**src/rtl/pwm_multi_if.sv**
```systemverilog
// Control and status bundle for pwm_multi: staging inputs toward the block,
// PWM outputs and status back to the controller.
interface pwm_multi_if #(
  parameter int CH = 4,
  parameter int W  = 8
);
  logic            en;
  logic            load;
  logic [W-1:0]    period_in;
  logic [CH*W-1:0] duty_in;
  logic            mode_in;
  logic            sweep_in;
  logic [CH-1:0]   dout;
  logic            cyc_start;
  logic            busy;

  modport master (
    output en, load, period_in, duty_in, mode_in, sweep_in,
    input  dout, cyc_start, busy
  );

  modport slave (
    input  en, load, period_in, duty_in, mode_in, sweep_in,
    output dout, cyc_start, busy
  );
endinterface

```
**src/rtl/pwm_multi.sv**
```systemverilog
// Multi-channel PWM with one shared period counter, double-buffered period/duty/mode,
// edge- or center-aligned counting and an optional per-period duty sweep.
module pwm_multi #(
  parameter int CH         = 4,
  parameter int W          = 8,
  parameter int DEF_PERIOD = 100,
  parameter int STEP       = 5
) (
  input  logic       clk,
  input  logic       rst,
  pwm_multi_if.slave bus
);

  logic [W-1:0]  r_cnt;
  logic          r_dir;
  logic [W-1:0]  r_per;
  logic [W-1:0]  r_duty [CH];
  logic          r_mode;
  logic          r_sweep;
  logic [W-1:0]  r_stg_per;
  logic [W-1:0]  r_stg_duty [CH];
  logic          r_stg_mode;
  logic          r_stg_sweep;
  logic          r_busy;
  logic          r_cyc;
  logic [CH-1:0] r_dout;

  logic          w_bound;
  logic          w_apply;
  logic [W-1:0]  w_per;
  logic          w_mode;
  logic          w_sweep;
  logic          w_degen;
  logic          w_last;
  logic [W-1:0]  w_duty [CH];
  logic [CH-1:0] w_dout_nxt;
  logic [W-1:0]  w_cnt_nxt;
  logic          w_dir_nxt;

  // Sweep step in W+1 bits so the wrap test against the period cannot overflow.
  function automatic logic [W-1:0] sweep_step(input logic [W-1:0] d,
                                              input logic [W-1:0] p);
    logic [W:0] s;
    s = {1'b0, d} + (W+1)'(STEP);
    return (s > {1'b0, p}) ? '0 : s[W-1:0];
  endfunction

  // Values in force for this cycle: staged values take over at a boundary, or at once while disabled.
  always_comb begin
    w_bound = bus.en && (r_cnt == '0);
    w_apply = r_busy && (w_bound || !bus.en);
    w_per   = w_apply ? r_stg_per   : r_per;
    w_mode  = w_apply ? r_stg_mode  : r_mode;
    w_sweep = w_apply ? r_stg_sweep : r_sweep;
    w_degen = (w_per < W'(2));
    w_last  = (r_cnt >= w_per - W'(1));
    for (int i = 0; i < CH; i++) begin
      if (w_apply)
        w_duty[i] = r_stg_duty[i];
      else if (w_bound && r_sweep)
        w_duty[i] = sweep_step(r_duty[i], r_per);
      else
        w_duty[i] = r_duty[i];
      w_dout_nxt[i] = bus.en && !w_degen && (r_cnt < w_duty[i]);
    end
  end

  // Counter: r_dir=1 only on the falling half of a center-aligned period, so it is always up at cnt==0.
  always_comb begin
    w_cnt_nxt = '0;
    w_dir_nxt = 1'b0;
    if (bus.en && !w_degen) begin
      if (!w_mode) begin
        w_cnt_nxt = w_last ? '0 : r_cnt + W'(1);
      end else if (!r_dir && !w_last) begin
        w_cnt_nxt = r_cnt + W'(1);
      end else begin
        w_cnt_nxt = r_cnt - W'(1);
        w_dir_nxt = (r_cnt != W'(1));
      end
    end
  end

  always_ff @(posedge clk) begin
    if (rst) begin
      r_cnt   <= '0;
      r_dir   <= 1'b0;
      r_dout  <= '0;
      r_cyc   <= 1'b0;
      r_busy  <= 1'b0;
      r_per   <= W'(DEF_PERIOD);
      r_mode  <= 1'b0;
      r_sweep <= 1'b0;
      for (int i = 0; i < CH; i++) r_duty[i] <= '0;
    end else begin
      r_cnt   <= w_cnt_nxt;
      r_dir   <= w_dir_nxt;
      r_dout  <= w_dout_nxt;
      r_cyc   <= w_bound;
      r_busy  <= bus.load || (r_busy && !w_apply);
      r_per   <= w_per;
      r_mode  <= w_mode;
      r_sweep <= w_sweep;
      for (int i = 0; i < CH; i++) r_duty[i] <= w_duty[i];
    end
  end

  // Staging holds data only; r_busy says whether it is meaningful.
  always_ff @(posedge clk) begin
    if (bus.load) begin
      r_stg_per   <= bus.period_in;
      r_stg_mode  <= bus.mode_in;
      r_stg_sweep <= bus.sweep_in;
      for (int i = 0; i < CH; i++) r_stg_duty[i] <= bus.duty_in[i*W +: W];
    end
  end

  assign bus.dout      = r_dout;
  assign bus.cyc_start = r_cyc;
  assign bus.busy      = r_busy;

endmodule

```
**src/flat_wrapper.sv**
```systemverilog
// flat-port wrapper written by rule: the top's interface ports become plain ports
module pwm_multi_flat 
#(
  parameter int CH         = 4,
  parameter int W          = 8,
  parameter int DEF_PERIOD = 100,
  parameter int STEP       = 5
)
  (clk, rst, bus_en, bus_load, bus_period_in, bus_duty_in, bus_mode_in, bus_sweep_in, bus_dout, bus_cyc_start, bus_busy);
  pwm_multi_if #(.CH(CH), .W(W)) bus_i ();
  input  logic clk;
  input  logic rst;
  input wire logic [$bits(bus_i.en)-1:0] bus_en;
  input wire logic [$bits(bus_i.load)-1:0] bus_load;
  input wire logic [$bits(bus_i.period_in)-1:0] bus_period_in;
  input wire logic [$bits(bus_i.duty_in)-1:0] bus_duty_in;
  input wire logic [$bits(bus_i.mode_in)-1:0] bus_mode_in;
  input wire logic [$bits(bus_i.sweep_in)-1:0] bus_sweep_in;
  output wire logic [$bits(bus_i.dout)-1:0] bus_dout;
  output wire logic [$bits(bus_i.cyc_start)-1:0] bus_cyc_start;
  output wire logic [$bits(bus_i.busy)-1:0] bus_busy;
  assign bus_i.en = bus_en;
  assign bus_i.load = bus_load;
  assign bus_i.period_in = bus_period_in;
  assign bus_i.duty_in = bus_duty_in;
  assign bus_i.mode_in = bus_mode_in;
  assign bus_i.sweep_in = bus_sweep_in;
  assign bus_dout = bus_i.dout;
  assign bus_cyc_start = bus_i.cyc_start;
  assign bus_busy = bus_i.busy;
  pwm_multi #(.CH(CH), .W(W), .DEF_PERIOD(DEF_PERIOD), .STEP(STEP)) u_core (.clk(clk), .rst(rst), .bus(bus_i));
endmodule
```
**config.mk**
```make
export PLATFORM = asap7
export DESIGN_NAME = pwm_multi_flat
export DESIGN_NICKNAME = d
export VERILOG_FILES = /design/src/rtl/pwm_multi_if.sv /design/src/rtl/pwm_multi.sv /design/src/flat_wrapper.sv
export SDC_FILE = /design/constraint.sdc
export NUM_CORES = 1
export LEC_CHECK = 0
export BUFFER_PORTS_ARGS = -buffer_cell BUFx2_ASAP7_75t_R
export CAP_MARGIN = 20
export CORE_MARGIN = 1.2
export CORE_UTILIZATION = 55
export CORNER = TC
export DETAILED_ROUTE_END_ITERATION = 8
export PLACE_DENSITY = 0.76
export SYNTH_ARGS = -nofsm -noshare
export SYNTH_HDL_FRONTEND = slang
export SYNTH_SLANG_ARGS = --single-unit
```
**constraint.sdc**
```tcl
# times in ps, capacitances in fF
create_clock -name clk -period 1180 [get_ports clk]
set_input_delay 59 -clock clk [delete_from_list [all_inputs] [get_ports clk]]
set_output_delay 59 -clock clk [all_outputs]
set_load 1 [all_outputs]
```
==> metrics.yaml, run 1 <==
cp.required_ps: 1248
worst_slew_pin_slew_ps: 239
overflow: 0
cts.reportedPaths.clkPinSlew_ps: 33
wl_per_cell_um: 2.47
skew_ps: 5.18
hp-class: "in2reg"
tns_ps: 0
min_to: "u_core.r_stg_duty[0][7]$_DFFE_PP_"
drt_wl_total_um: 2330
p_total_uw: 263
clock_power_share: 0.245
end_kind: "register"
r2r-start: "u_core.r_cnt[5]$_SDFF_PP0_"
startpoint: "u_core.r_cnt[5]$_SDFF_PP0_"
top_layer: "M5"
max-clock-path-buffers: 2
cp_num_buf_inv: 0
clkSinkCount: 99
via_per_inst: 8.41
rr_endpoint: "u_core.r_cnt[2]$_SDFF_PP0_"
crit_fanout: 49
maxCapViolations: 0
worstPathArrival_ps: 768
rsz0062_at_grt: "no"
io_buffers: 51
synthFlopType: "DFFHQNx1"
relSlewSlack: 0.252
grt_use_total: 0.107
rows: 50
drt_iter0_drc: 276
swShare: 0.336
die_area_sq_um: 260
wl_m2_um: 811
critPathLaunchType: "register"
hpwl_um: 1700
slowest_delay_ps: 125
syn_to_final_growth_pct: 4.06
die-height_um: 16.1
coreArea_sq_um: 184
leakage_uw: 0.0914
ant_nets: 0
via_count: 7954
gp_congestion: 0.557
mostFrequentLayoutCells: "DFFHQNx1 (99), AO21x1 (90), INVx1 (65)"
drtPass1Iterations: 4
routed-wl-m4_um: 274
io_pins: 52
diodes: 0
critical-path-slowest-cell: "DFFHQNx1"
initial_core_util: 0.563
synth_seq_cells: 99
cts_hold_buf: 0
final_common_cell: "DFFHQNx1"
final_layout_size_suffix_gt1_frac: 0.349
synthDistinctLibCells: 48
switching_power_uw: 88.2
ir_drop_uv: 716
min-delay-start: "bus_duty_in[7]"
postCtsResizedCells: 0
cts_tree: "done"
wl_m3_um: 1150
drc: 0
root_buffer: "BUFx4"
p_seq_frac: 0.457
path_cells: "AND5x2 > AO21x1 > AND2x2 > AO21x1 > AND3x4 > XOR2x1 > OAI21x1 > AOI21x1 > AOI211x1 > AND2x2 > AO33x2 > AO21x2"
syn_area_sq_um: 104
path_delay_family: "compound AO/OA/AOI/OAI gates"
report.final.slew_viol_count: 0
layout.nets: 887
p_int_uw: 174
setup_viol: 0
synthCells: 838
utilization: 0.586
min_path_cells: 2
worstSetupPathType: "reg2reg"
ys_seq_area_frac: 0.278
die_w_um: 16.1
htree_levels: 3
synth_fp_nets: 884
max_freq_mhz: 1430
syn_area_per_cell_sq_um: 0.124
clock_latency_ps: 70
cts_made_buffers: 9
status: "completed"
grt_max_degree: 50
period_share: 0.593
hold_viol: 0
worstRegToRegCells: 12
ys_warn_count: 1
rrSetupSlack_ps: 480
min_period_ps: 700
grt_pass1_vias: 7298
power.density_nw_per_um2: 2430
post-cts-setup-buffers: 0
p_comb_frac: 0.298
async_flop_share: 0
grt_pass1_wl_um: 3630
registers in the layout (all words and copies together) (netlist names):
signal / flops
u_core.r_per: 8
u_core.r_sweep: 1
u_core.bus.cyc_start: 1
u_core.r_duty: 32
u_core.r_stg_duty: 32
u_core.bus.dout: 4
u_core.bus.busy: 1
u_core.r_stg_sweep: 1
u_core.r_stg_per: 8
u_core.r_stg_mode: 1
u_core.r_mode: 1
u_core.r_dir: 1
u_core.r_cnt: 8
cell type report:
class / instances / area (sq um)
fill: 949 / 76.4
multi-input combinational: 612 / 67.0
sequential: 99 / 28.9
timing repair buffer: 54 / 3.97
tap: 100 / 2.92
inverter: 65 / 2.84
clock buffer: 10 / 1.36
clock inverter: 6 / 1.06
cell usage after synthesis (2+ instances only):
master,count,share of area
DFFHQNx1,99,0.28
AO21x1,90,0.076
INVx1,65,0.027
AND2x2,60,0.051
NOR2x1,60,0.051
BUFx2,49,0.034
OA21x2,45,0.044
OR3x1,39,0.033
NAND2x1,36,0.030
AND3x1,33,0.028
XNOR2x2,26,0.040
AO221x1,19,0.027
OR2x2,19,0.016
AOI21x1,18,0.020
OAI21x1,17,0.019
OA211x2,15,0.017
MAJx2,14,0.018
AO22x1,13,0.016
AO32x1,13,0.015
AOI22x1,12,0.017
OR4x1,11,0.011
OA22x2,9,0.013
XOR2x2,8,0.012
AOI211x1,6,0.010
BUFx3,6,0.0051
BUFx6f,6,0.0084
OA222x2,6,0.010
AO211x2,5,0.011
NOR3x1,5,0.0077
AND4x1,4,0.0039
AOI221x1,4,0.0079
AO31x2,3,0.0067
OA221x2,3,0.0067
OAI22x1,3,0.0042
AND3x4,2,0.0039
AO33x2,2,0.0028
OR5x1,2,0.0022
logic make-up after synthesis:
kind of cell,synth area share
fa+ha+maj,0.0177
flops,0.278
compound gates,0.329
buf+inv,0.0764
xor+xnor,0.0542
simple gates,0.244
power groups by stage:
stage          Clock [uW]  Combinational [uW]  Sequential (uW)
2_1_floorplan           0                74.4              118
3_3_place_gp            0                76.1              124
3_5_place_dp            0                77.0              124
4_1_cts              64.9                77.4              120
5_1_grt              67.9                81.3              121
6_report             64.5                78.2              120
per-layer routing:
layer	vias to the layer above	track usage
M2	4273	0.237
M6	0	0
M4	80	0.0256
M7	-	0
M5	0	0.0348
M1	2991	-
M3	610	0.221
stage by stage:
step	area (sq um)	cells	worst slack [ps]	hold slack, ps
detailed placement	106	929	495	66.4
floorplan	104	838	700	60.9
CTS	108	945	490	3.52
finish	108	946	480	4.16
global placement	106	929	515	66.2
global route	108	946	465	0.0717
worst max-delay path by stage:
| stage | cells past startpoint | slack (ps) | to |
|---|---|---|---|
| 5_1_grt | 12 | 465 | u_core.r_cnt[2]$_SDFF_PP0_ |
| 4_1_cts | 12 | 490 | u_core.r_cnt[2]$_SDFF_PP0_ |
| 3_5_place_dp | 12 | 495 | u_core.r_cnt[2]$_SDFF_PP0_ |
| 3_3_place_gp | 12 | 515 | u_core.r_cnt[2]$_SDFF_PP0_ |
| 6_report | 12 | 480 | u_core.r_cnt[2]$_SDFF_PP0_ |
| 2_1_floorplan | 13 | 700 | u_core.bus.dout[2]$_SDFF_PP0_ |
Note: power is estimated with default switching activity, not from simulation.
==> run 2, diff against run 1 <==
clock period = 730 ps   (was 1180 ps; I/O delays follow)
==> run 2 against run 1 <==
Effect of this change:
- utilization is 3.1 points higher
- via count is 2.9% higher
- critical path depth stayed put
- worst hold slack better by 1.5 ps
- clock-buffer cell count is 1 higher
- routed wire length is 0.64% higher
- setup slack worse by 340 ps
- final cell count is 8.9% higher
- power is 60% higher
- combinational power is 70% higher
==> metrics.yaml, run 2 (synthesized netlist as in run 1, its figures left out) <==
rows: 50
fill_cells: 938
die_area_sq_um: 260
via_per_inst: 7.95
mostFrequentLayoutCells: "BUFx2 (132), DFFHQNx1 (99), AO21x1 (90)"
rrSetupSlack_ps: 141
crit_fanout: 45
grt_pass1_vias: 7599
grt_pass1_wl_um: 3680
worst_slew_pin_slew_ps: 228
io_buffers: 51
root_buffer: "BUFx4"
die_w_um: 16.1
gp_congestion: 0.567
wl_per_cell_um: 2.28
hp-class: "in2reg"
drt_iter0_drc: 234
critical-path-slowest-cell: "DFFHQNx1"
tns_ps: 0
cts.reportedPaths.clkPinSlew_ps: 32
slowest_delay_ps: 112
clkSinkCount: 99
critPathLaunchType: "register"
post-cts-setup-buffers: 0
via_count: 8188
initial_core_util: 0.563
min_period_ps: 589
die-height_um: 16.1
max_freq_mhz: 1700
dp_cells: 934
drtPass1Iterations: 5
end_kind: "register"
final_cells: 1030
cp.required_ps: 787
worstSetupPathType: "reg2reg"
drc: 0
period_share: 0.806
postCtsResizedCells: 0
status: "completed"
cts_made_buffers: 9
overflow: 0
cpMostUsedCell: "MAJx2"
clock_latency_ps: 69
report.final.slew_viol_count: 0
htree_levels: 3
drt_wl_total_um: 2350
max-clock-path-buffers: 2
syn_to_final_growth_pct: 9.58
worstPathArrival_ps: 645
layout.nets: 971
final_layout_size_suffix_gt1_frac: 0.408
ir_drop_uv: 1130
hpwl_um: 1690
leakage_uw: 0.0972
setup_viol: 0
coreArea_sq_um: 184
io_pins: 52
skew_ps: 4.86
rsz0062_at_grt: "no"
diodes: 0
hold_viol: 0
relSlewSlack: 0.289
ant_nets: 0
cts_tree: "done"
maxCapViolations: 0
path_cells: "AND5x2 > AO21x1 > AND2x2 > BUFx3 > OR3x1 > OA21x2 > OA21x2 > NAND2x1 > MAJx2 > MAJx2 > MAJx2 > AND3x2"
grt_use_total: 0.108
grt_max_degree: 46
final_common_cell: "BUFx2"
largestRegisters: "u_core.r_duty: 32 flops, u_core.r_stg_duty: 32 flops"
power.density_nw_per_um2: 3700
## run 2: changes by cell type in the layout (fill, tap and decap cells not counted), sizes merged
cell | previous run | this run
BUF | 64 | 149
CKINVDC | 2 | 1
## run 2: what timing repair did
item | in CTS | in global routing
hold endpoints to repair | 44 | 10
endpoints found under the setup margin | 0 | 0
hold buffers | 70 | 10
## run 2: layout make-up
class                   instances  area (sq um)  area share
flip-flops and latches         99          28.9       0.254
well taps                     100          2.92      0.0256
clock buffers                  11          1.20      0.0105
clock inverters                 5         0.758     0.00666
repair buffers                138          10.2      0.0893
multi-input cells             612          67.0       0.589
inverters                      65          2.84      0.0250
## run 2: final timing paths
kind / to / cells past startpoint / start
setup / recovery: u_core.bus.dout[2]$_SDFF_PP0_ / 12 / u_core.r_cnt[6]$_SDFF_PP0_
hold / removal: u_core.bus.cyc_start$_SDFF_PP0_ / 3 / bus_en
setup reg to reg: u_core.bus.dout[2]$_SDFF_PP0_ / 12 / u_core.r_cnt[6]$_SDFF_PP0_
hold reg to reg: u_core.r_stg_per[5]$_DFFE_PP_ / 2 / u_core.r_stg_per[5]$_DFFE_PP_
## run 2: power breakdown
part | switching (uW) | internal, uW | total [uW]
Combinational | 61.3 | 71.2 | 133
Clock | 59.8 | 34.1 | 93.9
Sequential | 19.7 | 175 | 194
## run 2: critical path: cells and delay by family (launching register included)
| family | cells | cell delay [ps] |
|---|---|---|
| AOI/OAI and AO/OA | 3 | 96 |
| adders and majority gates | 3 | 78 |
| buffers and inverters | 1 | 49 |
| DFF | 1 | 112 |
| and+or+nand+nor | 5 | 205 |
## run 2: layer usage
layer / global-route usage / wire, um
M2: 0.238 / 833
M3: 0.234 / 1210
M4: 0.0193 / 215
M5: 0.0309 / 86
M6: 0 / 0
M7: 0 / 0
## run 2: through the flow
stage | hold slack [ps] | util | instance area [sq um] | setup slack (ps) | power, uW
finish | 5.69 | 0.617 | 114 | 141 | 421
global route | 3.61 | 0.617 | 114 | 138 | 432
CTS | 0.0292 | 0.613 | 113 | 156 | 419
detailed placement | 60.7 | 0.575 | 106 | 162 | 324
global placement | 60.4 | 0.575 | 106 | 170 | 322
floorplan | 38.4 | - | 104 | 250 | 311
==> run 3, diff against run 2 <==
ABC_AREA = 1   (was not set)
PLACE_DENSITY = 0.79   (was 0.76)
clock period = 500 ps   (was 730 ps; I/O delays follow)
==> run 3 against run 2 <==
Effect of this change:
- sequential power rose by 40%
- maximum frequency rose by 22%
- critical endpoint is now u_core.r_cnt[3]$_SDFF_PP0_
- synthesized cell count rose by 22%
- critical path type unchanged
- largest cell class unchanged
==> metrics.yaml, run 3 <==
status: "completed"
relSlewSlack: 0.488
die_w_um: 17.0
startpoint: "u_core.r_cnt[1]$_SDFF_PP0_"
synth_seq_cells: 99
routed-wl-m4_um: 322
drt_wl_total_um: 2620
power.density_nw_per_um2: 5230
synthTopCellsByArea: "DFFHQNx1 (25%), NOR2x1 (11%), OAI21x1 (11%)"
die_area_sq_um: 288
mostFrequentLayoutCells: "NOR2x1 (150), BUFx2 (138), INVx1 (134)"
async_flop_share: 0
cp.required_ps: 560
final_common_cell: "NOR2x1"
wl_per_cell_um: 2.06
diodes: 0
leakage_uw: 0.114
min_period_ps: 483
largestRegisters: "u_core.r_duty: 32 flops, u_core.r_stg_duty: 32 flops"
ys_warn_count: 1
synth_top_cell_by_area: "DFFHQNx1"
ir_drop_uv: 2660
critical-path-slowest-cell: "DFFHQNx1"
cts.reportedPaths.clkPinSlew_ps: 34
hold_viol: 0
yosysTopAreaCellShare: 0.247
slowest_delay_ps: 66
place_ws_ps: -2.59
period_share: 0.967
coreArea_sq_um: 208
p_seq_frac: 0.392
io_pins: 52
end_kind: "register"
rows: 53
crit_fanout: 22
synthTopCellsByCount: "NOR2x1 (150), INVx1 (134), NAND2x1 (120), OAI21x1 (108), DFFHQNx1 (99)"
layout.nets: 1209
report.final.slew_viol_count: 0
synthDistinctLibCells: 34
synthFlopType: "DFFHQNx1"
wl_m3_um: 1310
hp-class: "in2reg"
ys_seq_area_frac: 0.247
worstRegToRegCells: 19
p_comb_frac: 0.385
worstPathArrival_ps: 543
synthCells: 1024
setup_viol: 0
final_cells: 1274
yosysMostFrequentCell: "NOR2x1"
swShare: 0.377
final_layout_size_suffix_gt1_frac: 0.300
crit_path_end: "u_core.r_cnt[3]$_SDFF_PP0_"
syn_to_final_growth_pct: 13.3
critPathLaunchType: "register"
p_total_uw: 694
fill_cells: 1034
clock_latency_ps: 69
overflow: 0
rrSetupSlack_ps: 17
drtPass1Iterations: 4
clock_power_share: 0.223
layout_setup_ws_ps: 16.7
max_freq_mhz: 2070
ant_nets: 0
io_buffers: 51
rr_endpoint: "u_core.r_cnt[3]$_SDFF_PP0_"
regArea_sq_um: 28.9
max-clock-path-buffers: 2
syn_area_per_cell_sq_um: 0.114
clkSinkCount: 99
cts_made_buffers: 9
multiInputGateArea_sq_um: 78.2
gp_congestion: 0.622
grt_max_degree: 49
via_count: 8862
grt_use_total: 0.113
cpMostUsedCell: "OAI21x1"
r2r-start: "u_core.r_cnt[1]$_SDFF_PP0_"
path_cells: "NAND2x2 > NOR2x2 > AND2x4 > OAI21x1 > BUFx10 > OAI21x1 > NAND2x2 > NOR2x2 > BUFx3 > AOI21x1 > OAI21x1 > INVx1 > OAI21x1 > INVx1 > OAI21x1 > AOI21x1 > NAND2x2 > AO21x1 > AOI21x1"
grt_pass1_wl_um: 4090
switching_power_uw: 262
htree_levels: 3
worstSetupPathType: "reg2reg"
utilization: 0.638
wl_m2_um: 947
drt_iter0_drc: 193
hpwl_um: 1940
cts_tree: "done"
dp_cells: 1163
initial_core_util: 0.563
die-height_um: 17.0
maxCapViolations: 0
root_buffer: "BUFx4"
grt_pass1_vias: 8173
via_per_inst: 6.96
drc: 0
synth_fp_nets: 1070
syn_area_sq_um: 117
skew_ps: 6.56
worst_slew_pin_slew_ps: 164
p_int_uw: 432
[run 3: cell types whose count changed after synthesis, sizes merged, moves of 46 or more]
cell | before | now
INV | 65 | 134
AOI21 | 18 | 67
XOR2 | 9 | 55
OAI21 | 17 | 108
NAND2 | 37 | 127
NOR2 | 60 | 158
[run 3: worst max-delay path: cells and delay by family, from the launching register on]
family,cells,cell delay (ps)
buffers and inverters,4,88
AOI/OAI and AO/OA,9,171
DFF,1,66
and+or+nand+nor,6,140
[run 3: cell families after synthesis]
family | share of synthesized area
AND/OR/NAND/NOR | 0.310
AO/OA/AOI/OAI | 0.277
buffers and inverters | 0.0849
flip-flops | 0.247
XOR/XNOR | 0.0781
adder cells (fa/ha/maj) | 0.00336
[run 3: final cells by class]
type,count,share of cell area
clock buffer,11,0.0108
timing repair buffer,176,0.105
tap,106,0.0233
clock inverter,5,0.00934
inverter,134,0.0442
sequential,99,0.218
multi-input combinational,743,0.590
[run 3: repair_timing]
item | CTS | global route
resized for setup | 0 | 1
setup endpoints to repair | 4 | 9
pin swaps | 1 | 7
setup buffers | 1 | 7
hold buffers | 86 | 1
endpoints found under the hold margin | 43 | 1
[run 3: per-layer routing]
layer / part of all wire / up-vias / track usage
M7: 0 / - / 0
M6: 0.00076 / 0 / 0
M5: 0.015 / 2 / 0.0189
M4: 0.12 / 33 / 0.0319
M3: 0.50 / 521 / 0.238
M2: 0.36 / 4768 / 0.255
M1: - / 3538 / -
[run 3: stage by stage]
stage | TNS, ps | hold WS, ps | area (sq um)
2_1_floorplan | 0 | 27.6 | 117
3_3_place_gp | 0 | 48.8 | 122
3_5_place_dp | -9.20 | 49.1 | 123
4_1_cts | 0 | 2.48 | 132
5_1_grt | -4.92 | 0.0243 | 133
6_report | 0 | 3.68 | 133
[run 3: power groups by stage]
| stage | logic (uW) | clock network [uW] | registers [uW] |
|---|---|---|---|
| after floorplan | 223 | 0 | 278 |
| after global placement | 247 | 0 | 281 |
| after detailed placement | 250 | 0 | 281 |
| after CTS | 262 | 154 | 272 |
| after global routing | 279 | 162 | 273 |
| final | 267 | 155 | 272 |
[run 3: worst min-delay path by stage]
| stage | start | endpoint | depth (start not counted) |
|---|---|---|---|
| finish | bus_period_in[1] | u_core.r_stg_per[1]$_DFFE_PP_ | 4 |
| global route | bus_period_in[1] | u_core.r_stg_per[1]$_DFFE_PP_ | 4 |
| CTS | bus_period_in[3] | u_core.r_stg_per[3]$_DFFE_PP_ | 4 |
| detailed placement | bus_duty_in[0] | u_core.r_stg_duty[0][0]$_DFFE_PP_ | 2 |
| global placement | bus_sweep_in | u_core.r_stg_sweep$_DFFE_PP_ | 2 |
| floorplan | bus_en | u_core.bus.cyc_start$_SDFF_PP0_ | 1 |
